$ cat src/rtl/pipe_stall_ctrl.sv
// Hazard-interface producer for the 5-stage pipeline: tracks EXE/MEM destination slots,
// sequences multi-cycle memory accesses and generates freeze/flush/bubble controls.
module pipe_stall_ctrl #(
    parameter int REG_W   = 4,
    parameter int MEM_LAT = 2,
    parameter int CNT_W   = 16
) (
    input  logic             clk,
    input  logic             rst_n,
    input  logic             id_valid,
    input  logic [REG_W-1:0] id_dest,
    input  logic             id_wb_en,
    input  logic             id_mem_acc,
    input  logic             hazard_detected,
    input  logic             branch_taken,
    output logic [REG_W-1:0] exe_dest,
    output logic             exe_wb_en,
    output logic [REG_W-1:0] mem_dest,
    output logic             mem_wb_en,
    output logic             freeze_if,
    output logic             flush_id,
    output logic             bubble_exe,
    output logic             freeze_pipe,
    output logic [CNT_W-1:0] stall_cycles
);

    localparam int WCNT_W = (MEM_LAT > 1) ? $clog2(MEM_LAT + 1) : 1;
    localparam bit MULTI_CYCLE = (MEM_LAT > 1);
    localparam logic [WCNT_W-1:0] WAIT_INIT = (MEM_LAT > 1) ? WCNT_W'(MEM_LAT - 2) : '0;

    typedef enum logic [0:0] {
        S_RUN  = 1'b0,
        S_WAIT = 1'b1
    } state_t;

    state_t             state_q, state_d;
    logic [WCNT_W-1:0]  wait_cnt_q, wait_cnt_d;

    logic [REG_W-1:0]   exe_dest_q, exe_dest_d;
    logic               exe_wb_en_q, exe_wb_en_d;
    logic               exe_mem_q, exe_mem_d;
    logic [REG_W-1:0]   mem_dest_q, mem_dest_d;
    logic               mem_wb_en_q, mem_wb_en_d;
    logic               mem_mem_q, mem_mem_d;

    logic [CNT_W-1:0]   stall_q, stall_d;

    logic               freeze_pipe_c;
    logic               freeze_if_c;
    logic               flush_id_c;
    logic               bubble_exe_c;

    // Memory wait sequencing: the first MEM cycle freezes from RUN, the rest are counted in WAIT.
    always_comb begin
        freeze_pipe_c = 1'b0;
        state_d       = state_q;
        wait_cnt_d    = wait_cnt_q;
        if (MULTI_CYCLE) begin
            case (state_q)
                S_RUN: begin
                    if (mem_mem_q) begin
                        freeze_pipe_c = 1'b1;
                        state_d       = S_WAIT;
                        wait_cnt_d    = WAIT_INIT;
                    end
                end
                S_WAIT: begin
                    if (wait_cnt_q != '0) begin
                        freeze_pipe_c = 1'b1;
                        wait_cnt_d    = wait_cnt_q - WCNT_W'(1);
                    end else begin
                        state_d = S_RUN;
                    end
                end
                default: state_d = S_RUN;
            endcase
        end
    end

    // Priority: memory freeze > taken branch > data hazard; gated so reset forces all controls low.
    always_comb begin
        freeze_if_c  = 1'b0;
        flush_id_c   = 1'b0;
        bubble_exe_c = 1'b0;
        if (rst_n) begin
            if (freeze_pipe_c) begin
                freeze_if_c = 1'b1;
            end else if (branch_taken) begin
                flush_id_c   = 1'b1;
                bubble_exe_c = 1'b1;
            end else if (hazard_detected) begin
                freeze_if_c  = 1'b1;
                bubble_exe_c = 1'b1;
            end
        end
    end

    always_comb begin
        exe_dest_d  = exe_dest_q;
        exe_wb_en_d = exe_wb_en_q;
        exe_mem_d   = exe_mem_q;
        mem_dest_d  = mem_dest_q;
        mem_wb_en_d = mem_wb_en_q;
        mem_mem_d   = mem_mem_q;
        if (!freeze_pipe_c) begin
            mem_dest_d  = exe_dest_q;
            mem_wb_en_d = exe_wb_en_q;
            mem_mem_d   = exe_mem_q;
            if (bubble_exe_c) begin
                exe_dest_d  = '0;
                exe_wb_en_d = 1'b0;
                exe_mem_d   = 1'b0;
            end else begin
                // An empty ID slot still carries its dest field, but never writes or accesses memory.
                exe_dest_d  = id_dest;
                exe_wb_en_d = id_wb_en & id_valid;
                exe_mem_d   = id_mem_acc & id_valid;
            end
        end
    end

    always_comb begin
        stall_d = stall_q;
        if (freeze_if_c && (stall_q != {CNT_W{1'b1}})) begin
            stall_d = stall_q + CNT_W'(1);
        end
    end

    always_ff @(posedge clk or negedge rst_n) begin
        if (!rst_n) begin
            state_q     <= S_RUN;
            wait_cnt_q  <= '0;
            exe_dest_q  <= '0;
            exe_wb_en_q <= 1'b0;
            exe_mem_q   <= 1'b0;
            mem_dest_q  <= '0;
            mem_wb_en_q <= 1'b0;
            mem_mem_q   <= 1'b0;
            stall_q     <= '0;
        end else begin
            state_q     <= state_d;
            wait_cnt_q  <= wait_cnt_d;
            exe_dest_q  <= exe_dest_d;
            exe_wb_en_q <= exe_wb_en_d;
            exe_mem_q   <= exe_mem_d;
            mem_dest_q  <= mem_dest_d;
            mem_wb_en_q <= mem_wb_en_d;
            mem_mem_q   <= mem_mem_d;
            stall_q     <= stall_d;
        end
    end

    assign exe_dest     = exe_dest_q;
    assign exe_wb_en    = exe_wb_en_q;
    assign mem_dest     = mem_dest_q;
    assign mem_wb_en    = mem_wb_en_q;
    assign freeze_if    = freeze_if_c;
    assign flush_id     = flush_id_c;
    assign bubble_exe   = bubble_exe_c;
    assign freeze_pipe  = freeze_pipe_c;
    assign stall_cycles = stall_q;

endmodule

$ cat config.mk
export PLATFORM = asap7
export DESIGN_NAME = pipe_stall_ctrl
export DESIGN_NICKNAME = d
export VERILOG_FILES = /design/src/rtl/pipe_stall_ctrl.sv
export SDC_FILE = /design/constraint.sdc
export NUM_CORES = 1
export LEC_CHECK = 0
export ABC_CLOCK_PERIOD_IN_PS = 590
export BUFFER_PORTS_ARGS = -buffer_cell BUFx4_ASAP7_75t_R
export CAP_MARGIN = 20
export CORE_MARGIN = 3
export CORE_UTILIZATION = 30
export CORNER = TC
export DETAILED_ROUTE_END_ITERATION = 6
export GPL_TIMING_DRIVEN = 0
export PLACE_DENSITY = 0.57
export SKIP_LAST_GASP = 1
export SYNTH_ARGS = -nofsm -noshare
export SYNTH_HDL_FRONTEND = slang
export SYNTH_SLANG_ARGS = --single-unit
$ cat constraint.sdc
# times in ps, capacitances in fF
create_clock -name clk -period 590 [get_ports clk]
set_input_delay 88.5 -clock clk [delete_from_list [all_inputs] [get_ports clk]]
set_output_delay 88.5 -clock clk [all_outputs]
set_load 2 [all_outputs]
# Yosys cells after proc, flatten, opt, wreduce, memory -nomap -nowiden
# Index checks and enable logic that the tools add are counted.
dict set report totals {
  regBits 31
  latch_bits 0
  ramBits 0
  rom_bits 0
  inputBits 11
  output_inout_bits 30
  wordCells 39
  mem_count 0
}
dict set report op_classes {
  n_addsub 2
  multipliers 0
  div 0
  n_lt_le_gt_ge 0
  eq_ne 3
  shift 0
  n_mux 19
  n_bitwise 3
  n_reduce_logical 3
}
# cell count
set op_table {}
lappend op_table {{16-bit by 1-bit adder with 16-bit output, second input constant} 1}
lappend op_table {{16-bit != test, second input constant} 1}
lappend op_table {{1-bit two-way mux} 14}
lappend op_table {{2-bit two-way mux} 2}
lappend op_table {{4-bit two-way mux} 1}
lappend op_table {{2-bit one-hot mux with 2 select lines} 1}
lappend op_table {{1-bit bitwise AND} 2}
lappend op_table {{2-bit by 1-bit != test with 1-bit output, second input constant} 1}
lappend op_table {{2-bit != test, second input constant} 1}
lappend op_table {{1-bit one-hot mux with 2 select lines} 1}
lappend op_table {{2-bit AND reduction} 1}
lappend op_table {{2-bit nonzero test} 1}
lappend op_table {{2-bit by 1-bit subtractor with 2-bit output, second input constant} 1}
lappend op_table {{1-bit logical AND} 1}
lappend op_table {{1-bit inverter} 1}

# Longest topological paths before layout
# Gate-level depths: netlist of the first run.
dict set report depth {
  word_depth 6
  depth_mapped 6
  depth_no_buf 5
}

# Worst setup path before layout of the first run
# Ideal clock, no wire load.
dict set report synth_path {
  path_type {register -> output}
  from {register state_q}
  to {output flush_id}
  t_arrival_ps 199.7
  t_required_ps 501.5
  setup_slack_ps 301.8
  stages_incl_launch_ff 5
  n_path_buf 1
  path_cell_list {DFFASRHQNx1 -> INVx1 -> AO31x2 -> BUFx2 -> AND3x1}
}
dict set report synth_via {
  elab_chain_len 4
}
# item line_no
set synth_lines {}
lappend synth_lines {{start, declared} 36} ;# state_t state_q, state_d;
lappend synth_lines {{start signal, assigned} 141} ;# state_q <= state_d;
lappend synth_lines {{1-bit inverter} n/a}
lappend synth_lines {{1-bit one-hot mux with 2 select lines (*)} 59} ;# case (state_q)
lappend synth_lines {{1-bit two-way mux (*)} 86} ;# if (freeze_pipe_c) begin
lappend synth_lines {{1-bit two-way mux (*)} 85} ;# if (rst_n) begin
lappend synth_lines {{end, declared} 21} ;# output logic flush_id,
# Mark *: on every way between the ends. The rest lies on a longest branch, timed or not.

# Worst setup path in the final report of the first run
# Ends and elaborated chain as after synthesis.

==> results of run 1 <==
==> area by class of cell <==
| cell class | count | area share (%) |
|---|---|---|
| Multi-Input combinational cell | 80 | 28.79 |
| Tie cell | 31 | 4.478 |
| Buffer | 3 | 0.9629 |
| Sequential cell | 31 | 38.81 |
| Timing Repair Buffer | 40 | 13.48 |
| Inverter | 34 | 4.911 |
| Tap cell | 62 | 5.970 |
| Clock buffer | 8 | 2.600 |
==> how the worst min path moves through the flow <==
| stage | startpoint | endpoint | slack [ps] | cells after the start |
|---|---|---|---|---|
| detailed placement | stall_cycles[15]$_DFFE_PN0P_ | stall_cycles[15]$_DFFE_PN0P_ | 61 | 1 |
| floorplan | stall_cycles[15]$_DFFE_PN0P_ | stall_cycles[15]$_DFFE_PN0P_ | 57 | 1 |
| global placement | stall_cycles[15]$_DFFE_PN0P_ | stall_cycles[15]$_DFFE_PN0P_ | 60 | 1 |
| CTS | rst_n | exe_wb_en$_DFFE_PN0N_ | 49 | 1 |
| global route | rst_n | exe_dest[0]$_DFFE_PN0N_ | 46 | 1 |
| finish | rst_n | mem_mem_q$_DFFE_PN0N_ | 48 | 1 |
==> layer usage <==
metal  vias to the layer above  wire [µm]
M5                           0         26
M2                         844        180
M3                          76        221
M6                           0          0
M4                          27         64
M7                           -          0
M1                         605          -
==> synthesized netlist by cell type (all sizes together) (4+ instances only) <==
master | number | area (µm²)
INV | 34 | 1.487
DFFASRHQN | 31 | 11.75
AND3 | 9 | 0.7873
XNOR2 | 9 | 1.473
OR4 | 8 | 0.8165
NAND2 | 7 | 0.6124
OA21 | 7 | 0.7144
OR3 | 7 | 0.6124
AO21 | 6 | 0.5249
AND2 | 4 | 0.4082
NOR2 | 4 | 0.3499
==> critical path, cell delays in order (launching register included) <==
cell and delay [ps]:
DFFASRHQNx1 74, INVx1 27, AO31x2 40, BUFx2 43, AND3x1 29, BUFx4 26
==> report_power, final <==
part	internal, W	total, W	switching, W
Combinational	0.0000800	0.000151	0.0000714
Sequential	0.0000901	0.000109	0.0000186
Clock	0.0000215	0.0000418	0.0000203
==> cell families (layout without fill, tap and decap cells) <==
kind of cell    after synthesis  after routing  share of synthesized area, %
flops                        31             31                         52.71
other cells                   1             31                        0.1962
xor+xnor                      9              9                         6.606
buf+inv                      37             85                         7.979
simple gates                 46             46                         19.69
compound gates               25             25                         12.82
==> flip-flops by register name (all words and copies together) (netlist names) <==
register / flops
wait_cnt_q: 2
mem_mem_q: 1
exe_wb_en: 1
exe_mem_q: 1
exe_dest: 4
stall_cycles: 16
mem_dest: 4
state_q: 1
mem_wb_en: 1
==> through the flow <==
step / utilization [%] / power, W / instance area (µm²)
final: 42.14 / 0.0003020 / 30.28
after global routing: 42.14 / 0.0003166 / 30.28
after global placement: 41.04 / 0.0002647 / 29.50
after CTS: 42.14 / 0.0003069 / 30.28
after detailed placement: 41.04 / 0.0002653 / 29.50
after floorplan: - / 0.0002087 / 23.61
==> impl_metrics.toml, run 1 <==
[run_status]
status = "finished, final reports clean"

[worst_hold_path]
min_path_type = "primary input to asynchronous set/reset pin"

[finish]
final_common_cell = "BUFx4"
seqCellArea_um2 = 11.75
stdcell_count = 289
drive_above_1_share_pct = 33.04
fill_cells = 393
fin_nets = 237
multi_input_area_um2 = 8.719
layout_common_cells = "40 x BUFx4, 34 x INVx1, 31 x DFFASRHQNx1, 31 x TIEHIx1, 9 x AND3x1"
n_antenna_cell = 0
area_delta_synth_final_pct = 35.84

[sta]
whs_ps = 47.85
worst_pin_slew_ps = 88.43
fin_skew_ps = 4.588
finalHoldViolCount = 0
min_period_ps = 377.2
rsz0062_at_grt = "false"
fmax_mhz = 2651
setup_viol = 0
slew_headroom_pct = 72.37
setup_tns_ps = 0
min_period_over_period_pct = 63.93
drv_slew = 0
setup_slack_ps = 212.8

[synth]
syn_inst = 149
async_flop_share_pct = 100.0
postSynth.topFlopCell = "DFFASRHQNx1"
synth_seq_cells = 31
syn_area_um2 = 22.29
ys_types = 27
ys_warn_count = 1
avgSynthCellArea_um2 = 0.1496
ys_seq_area_share_pct = 52.71

[global_route]
grt_use_m3_pct = 5.225
grt-ovfl-total = 0
m2_usage_pct = 5.627
grt_util_m4_pct = 2.139
grt_max_degree = 35
grt-busiest-layer = "M2"
grt_pass1_vias = 1483
grt_pass1_wl_um = 770
grt_use_total_pct = 2.839

[die]
coreArea_um2 = 71.86
core.rowCount = 31
start_util_pct = 31.02
die_h_um = 14.62
die_area_um2 = 213.7
die_w_um = 14.62
pin_count = 41

[route]
via_per_inst = 5.370
finalWirelength_um = 492
drc = 0
dr.first_iter.drc_count = 26
wl_per_cell_um = 1.702
firstDrtPassIters = 4
postRouteAntennaNets = 0
vias = 1552

[critical_path]
startpoint = "state_q$_DFF_PN0_"
r2r-start = "state_q$_DFF_PN0_"
r2r_cells = 6
critPathCaptureType = "primary output"
cp-endpoint = "flush_id"
cp_max_fo = 10
r2r_setup_slack_ps = 294
required_ps = 501
critPathKind = "register to primary output"
cp_data_arrival_time_ps = 289
timing.rr.end = "stall_cycles[13]$_DFFE_PN0P_"
crit_path_start_kind = "register"

[cts]
ctsLongestPathBuffers = 2
clk_pin_slew_ps = 27
cts_root_buf = "BUFx2"
cts_setup_buffers = 0
clock_latency_ps = 50
htreeDepth = 2
cts_resized = 0
cts_hold_buf = 0
clock-sinks = 31
tritoncts = "done"
numCtsBuffers = 5

[place]
buffer_ports.inserted = 40
dp_hpwl_um = 389.7
gp_congestion = 0.5066
dp_cells = 281
dp_slack_ps = 249.3

[pwr]
p_per_area_nw_per_um2 = 9971
ir_worst_vdd_uv = 1477
leakagePower_nw = 20.79

[flow_run]
max_cap_viol_count = 0
(Power assumes the default switching activity.)
==> inputs of run 2 (changes only) <==
--- a/config.mk
+++ b/config.mk
@@ -5,7 +5,7 @@
 export SDC_FILE = /design/constraint.sdc
 export NUM_CORES = 1
 export LEC_CHECK = 0
-export ABC_CLOCK_PERIOD_IN_PS = 590
+export ABC_CLOCK_PERIOD_IN_PS = 340
 export BUFFER_PORTS_ARGS = -buffer_cell BUFx4_ASAP7_75t_R
 export CAP_MARGIN = 20
 export CORE_MARGIN = 3
@@ -13,7 +13,7 @@
 export CORNER = TC
 export DETAILED_ROUTE_END_ITERATION = 6
 export GPL_TIMING_DRIVEN = 0
-export PLACE_DENSITY = 0.57
+export PLACE_DENSITY = 0.59
 export SKIP_LAST_GASP = 1
 export SYNTH_ARGS = -nofsm -noshare
 export SYNTH_HDL_FRONTEND = slang
==> constraint.sdc (replaced) <==
# times in ps, capacitances in fF
create_clock -name clk -period 340 [get_ports clk]
set_input_delay 51 -clock clk [delete_from_list [all_inputs] [get_ports clk]]
set_output_delay 51 -clock clk [all_outputs]
set_load 2 [all_outputs]
==> run 2 against run 1 <==
Against the previous run:
- design area rose by 0.91%
- largest power group unchanged
- combinational power rose by 83%
- register-to-register slack got worse by 270 ps
- via count rose by 2.6%
- setup slack got worse by 190 ps
- cell count rose by 0.69%
- critical path depth did not move
==> impl_metrics.toml, run 2 (synthesis gave the netlist of run 1 again) <==
[sta]
finalHoldViolCount = 0
setup_viol = 0
fmax_mhz = 3129
slew_headroom_pct = 69.81
min_period_over_period_pct = 93.99
min_period_ps = 319.6
worst_pin_slew_ps = 96.59
rsz0062_at_grt = "false"
fin_skew_ps = 4.683
drv_slew = 0
setup_tns_ps = 0

[finish]
seqCellArea_um2 = 11.75
layout_common_cells = "40 x BUFx4, 33 x INVx1, 31 x DFFASRHQNx1, 31 x TIEHIx1, 9 x AND3x1"
fill_cells = 392
fin_nets = 240
largest_reg_flops = 16
final_common_cell = "BUFx4"
n_antenna_cell = 0
stdcell_count = 291
area_delta_synth_final_pct = 37.08
drive_above_1_share_pct = 34.06
multi_input_area_um2 = 8.719

[pwr]
power.internal_w = 0.0003424
seq_power_share_pct = 35.2
p_per_area_nw_per_um2 = 17600
p_sw_w = 0.0001953
ir_worst_vdd_uv = 3092
swShare_pct = 36.32
power_frac_clock_pct = 13.4
comb_power_share_pct = 51.4
leakagePower_nw = 21.22
power_w = 0.0005377

[cts]
cts_root_buf = "BUFx2"
htreeDepth = 2
tritoncts = "done"
clock-sinks = 31
clock_latency_ps = 50
cts_hold_buf = 0
numCtsBuffers = 5
ctsLongestPathBuffers = 2
clk_pin_slew_ps = 29

[route]
vias = 1592
wl_m4_um = 67
m2_length_um = 196
finalWirelength_um = 508
postRouteAntennaNets = 0
drc = 0
dr.first_iter.drc_count = 26
via_per_inst = 5.471
firstDrtPassIters = 3
wl_per_cell_um = 1.746
route.m3.wl_um = 213

[critical_path]
r2r-start = "state_q$_DFF_PN0_"
cp_max_fo = 10
required_ps = 289
timing.rr.end = "stall_cycles[13]$_DFFE_PN0P_"
critPathTopFamily = "buffers and inverters"
r2r_cells = 7
critPathCaptureType = "primary output"
timing.critical_path.buf_inv = 3
r2r_setup_slack_ps = 28
crit_path_start_kind = "register"
cp_data_arrival_time_ps = 269
startpoint = "state_q$_DFF_PN0_"
critPathKind = "register to primary output"
cp-endpoint = "flush_id"
crit_slowest_cell = "DFFASRHQNx1"
cp_num_cells = 5
critPathMaxStageDelay_ps = 75
path_cells = "INVx1 -> AO31x2 -> BUFx4f -> AND3x1 -> BUFx4"

[die]
die_area_um2 = 213.7
coreArea_um2 = 71.86
die_h_um = 14.62
core.rowCount = 31
start_util_pct = 31.02
die_w_um = 14.62
pin_count = 41

[flow_run]
max_cap_viol_count = 0

[global_route]
grt_use_total_pct = 2.958
grt_pass1_vias = 1459
grt-ovfl-total = 0
grt_pass1_wl_um = 787
grt_max_degree = 35

[place]
dp_cells = 281
buffer_ports.inserted = 40
gp_congestion = 0.5141
dp_hpwl_um = 403.9

[worst_hold_path]
min_path_type = "primary input to asynchronous set/reset pin"

[run_status]
status = "finished, final reports clean"
run 2: worst min-delay path by stage:
stage                                 start                           end  slack (ps)  cells after the start
2_1_floorplan                         rst_n       exe_dest[0]$_DFFE_PN0N_          30                      0
3_3_place_gp   stall_cycles[15]$_DFFE_PN0P_  stall_cycles[15]$_DFFE_PN0P_          60                      1
3_5_place_dp   stall_cycles[15]$_DFFE_PN0P_  stall_cycles[15]$_DFFE_PN0P_          60                      1
6_report                              rst_n         exe_mem_q$_DFFE_PN0N_           6                      1
4_1_cts                               rst_n         mem_mem_q$_DFFE_PN0N_          10                      1
5_1_grt                               rst_n         mem_mem_q$_DFFE_PN0N_           6                      1
run 2: final cells by class:
| class | instances | share of cell area (%) |
|---|---|---|
| sequential | 31 | 38.45 |
| multi-input combinational | 80 | 28.53 |
| timing repair buffer | 43 | 14.22 |
| tap | 62 | 5.916 |
| inverter | 34 | 4.914 |
| tie | 31 | 4.437 |
| clock buffer | 7 | 2.433 |
| buffer | 3 | 1.097 |
run 2: what timing repair did:
item                                    4_1_cts  5_1_grt
endpoints found under the setup margin        1        3
pin swaps                                     0        0
setup buffers                                 0        3
resized for setup                             1        2
run 2: stage by stage:
| step | hold slack (ps) | area [µm²] | util [%] | worst slack [ps] |
|---|---|---|---|---|
| floorplan | 29.84 | 23.61 | - | 60.45 |
| global placement | 60.30 | 29.50 | 41.04 | 39.24 |
| detailed placement | 60.42 | 29.50 | 41.04 | 37.11 |
| CTS | 9.518 | 30.25 | 42.10 | 1.237 |
| global route | 5.934 | 30.56 | 42.52 | 8.200 |
| finish | 5.930 | 30.56 | 42.52 | 20.42 |
run 2: layer usage:
metal / track usage, % / vias up
M5: 1.181 / 2
M1: - / 610
M3: 4.972 / 87
M7: 0 / -
M6: 0 / 0
M2: 6.308 / 868
M4: 2.176 / 25
run 2: power groups by stage:
stage | Sequential, W | Combinational, W | Clock (W)
floorplan | 0.000188 | 0.000174 | 0
global placement | 0.000193 | 0.000267 | 0
detailed placement | 0.000193 | 0.000269 | 0
CTS | 0.000190 | 0.000271 | 0.0000740
global route | 0.000193 | 0.000295 | 0.0000764
finish | 0.000189 | 0.000276 | 0.0000722
==> inputs of run 3 (changes only) <==
--- a/config.mk
+++ b/config.mk
@@ -5,7 +5,7 @@
 export SDC_FILE = /design/constraint.sdc
 export NUM_CORES = 1
 export LEC_CHECK = 0
-export ABC_CLOCK_PERIOD_IN_PS = 340
+export ABC_CLOCK_PERIOD_IN_PS = 400
 export BUFFER_PORTS_ARGS = -buffer_cell BUFx4_ASAP7_75t_R
 export CAP_MARGIN = 20
 export CORE_MARGIN = 3
@@ -13,7 +13,6 @@
 export CORNER = TC
 export DETAILED_ROUTE_END_ITERATION = 6
 export GPL_TIMING_DRIVEN = 0
-export PLACE_DENSITY = 0.59
 export SKIP_LAST_GASP = 1
 export SYNTH_ARGS = -nofsm -noshare
 export SYNTH_HDL_FRONTEND = slang
==> constraint.sdc (replaced) <==
# times in ps, capacitances in fF
create_clock -name clk -period 400 [get_ports clk]
set_input_delay 60 -clock clk [delete_from_list [all_inputs] [get_ports clk]]
set_output_delay 60 -clock clk [all_outputs]
set_load 2 [all_outputs]
==> run 3 against run 2 <==
Against the previous run:
- routed wire length down 0.59%
- combinational power down 19%
- global-route usage about the same
- non-clock buffer count down 3
- register-to-register slack better by 72 ps
- largest power group unchanged
==> impl_metrics.toml, run 3 (synthesis gave the netlist of run 1 again) <==
[global_route]
grt-busiest-layer = "M2"
grt_max_degree = 35
grt_pass1_wl_um = 785
grt-ovfl-total = 0
grt_pass1_vias = 1515
grt_use_total_pct = 2.944
grt_util_m4_pct = 2.398
grt_use_m3_pct = 4.860
m2_usage_pct = 6.106

[sta]
min_period_over_period_pct = 88.31
rsz0062_at_grt = "false"
slew_headroom_pct = 72.36
min_period_ps = 353.3
fmax_mhz = 2831
drv_slew = 0
setup_tns_ps = 0
setup_slack_ps = 46.75
finalHoldViolCount = 0
worst_pin_slew_ps = 88.46
setup_viol = 0
fin_skew_ps = 4.666

[pwr]
ir_worst_vdd_uv = 2706
seq_power_share_pct = 35.7
swShare_pct = 36.97
comb_power_share_pct = 49.8
leakagePower_nw = 20.87
p_sw_w = 0.0001662
power_w = 0.0004495
power.internal_w = 0.0002833
power_frac_clock_pct = 14.4
p_per_area_nw_per_um2 = 14830

[cts]
cts_hold_buf = 0
numCtsBuffers = 5
clock-sinks = 31
clock_latency_ps = 51
cts_resized = 0
htreeDepth = 2
clk_pin_slew_ps = 30
ctsLongestPathBuffers = 2
tritoncts = "done"
cts_setup_buffers = 0
cts_root_buf = "BUFx2"

[route]
postRouteAntennaNets = 0
firstDrtPassIters = 2
via_per_inst = 5.398
finalWirelength_um = 505
drc = 0
vias = 1560
wl_per_cell_um = 1.747
dr.first_iter.drc_count = 56

[place]
dp_cells = 281
placed_cell_area_um2 = 29.50
dp_slack_ps = 89.66
dp_hpwl_um = 399.6
buffer_ports.inserted = 40
gp_congestion = 0.5127

[die]
coreArea_um2 = 71.86
pin_count = 41
die_w_um = 14.62
die_area_um2 = 213.7
start_util_pct = 31.02
core.rowCount = 31
die_h_um = 14.62

[finish]
drive_above_1_share_pct = 33.04
fin_nets = 237
final_area_um2 = 30.31
area_delta_synth_final_pct = 35.97
stdcell_count = 289
n_antenna_cell = 0
layout_common_cells = "40 x BUFx4, 34 x INVx1, 31 x DFFASRHQNx1, 31 x TIEHIx1, 9 x AND3x1"
final_common_cell = "BUFx4"
largest_reg_flops = 16

[critical_path]
critPathKind = "register to primary output"
r2r_cells = 6
cp_data_arrival_time_ps = 293
crit_path_start_kind = "register"
required_ps = 340
critPathCaptureType = "primary output"
r2r-start = "state_q$_DFF_PN0_"
cp_max_fo = 10
timing.rr.end = "stall_cycles[13]$_DFFE_PN0P_"
r2r_setup_slack_ps = 100

[flow_run]
max_cap_viol_count = 0

[worst_hold_path]
min_path_type = "primary input to asynchronous set/reset pin"

[run_status]
status = "finished, final reports clean"
## run 3: final cells by class
class / count / area (µm²)
sequential: 31 / 11.75
buffer: 3 / 0.2916
fill: 375 / 41.55
inverter: 34 / 1.487
tap: 62 / 1.808
clock inverter: 1 / 0.07290
clock buffer: 7 / 0.7436
tie: 31 / 1.356
multi-input combinational: 80 / 8.719
timing repair buffer: 40 / 4.082
## run 3: stage by stage
step                util (%)  hold WS (ps)
floorplan                  -         38.84
detailed placement     41.04         60.20
finish                 42.18         14.99
CTS                    42.18         17.35
global placement       41.04         60.86
global route           42.18         11.48
## run 3: how the worst max path moves through the flow
| stage | start | endpoint |
|---|---|---|
| finish | state_q$_DFF_PN0_ | flush_id |
| global route | state_q$_DFF_PN0_ | flush_id |
| CTS | state_q$_DFF_PN0_ | flush_id |
| detailed placement | rst_n | stall_cycles[13]$_DFFE_PN0P_ |
| global placement | rst_n | stall_cycles[13]$_DFFE_PN0P_ |
| floorplan | state_q$_DFF_PN0_ | stall_cycles[13]$_DFFE_PN0P_ |
## run 3: critical path, cell delays in order, from the launching register on
cell and delay, ps:
DFFASRHQNx1 75, INVx1 27, AO31x2 41, BUFx2 43, AND3x1 29, BUFx4 26
## run 3: layer usage
metal | up-vias | part of all wire [%] | wire length (µm)
M1 | 605 | - | -
M2 | 843 | 37 | 189
M3 | 86 | 39 | 199
M4 | 24 | 17 | 84
M5 | 2 | 5.9 | 30
M6 | 0 | 0 | 0
M7 | - | 0 | 0
## run 3: power by group through the flow
stage | clock network (W) | logic, W | registers (W)
finish | 0.0000649 | 0.000224 | 0.000161
global route | 0.0000694 | 0.000239 | 0.000164
CTS | 0.0000662 | 0.000230 | 0.000161
detailed placement | 0 | 0.000229 | 0.000164
global placement | 0 | 0.000228 | 0.000163
floorplan | 0 | 0.000148 | 0.000160
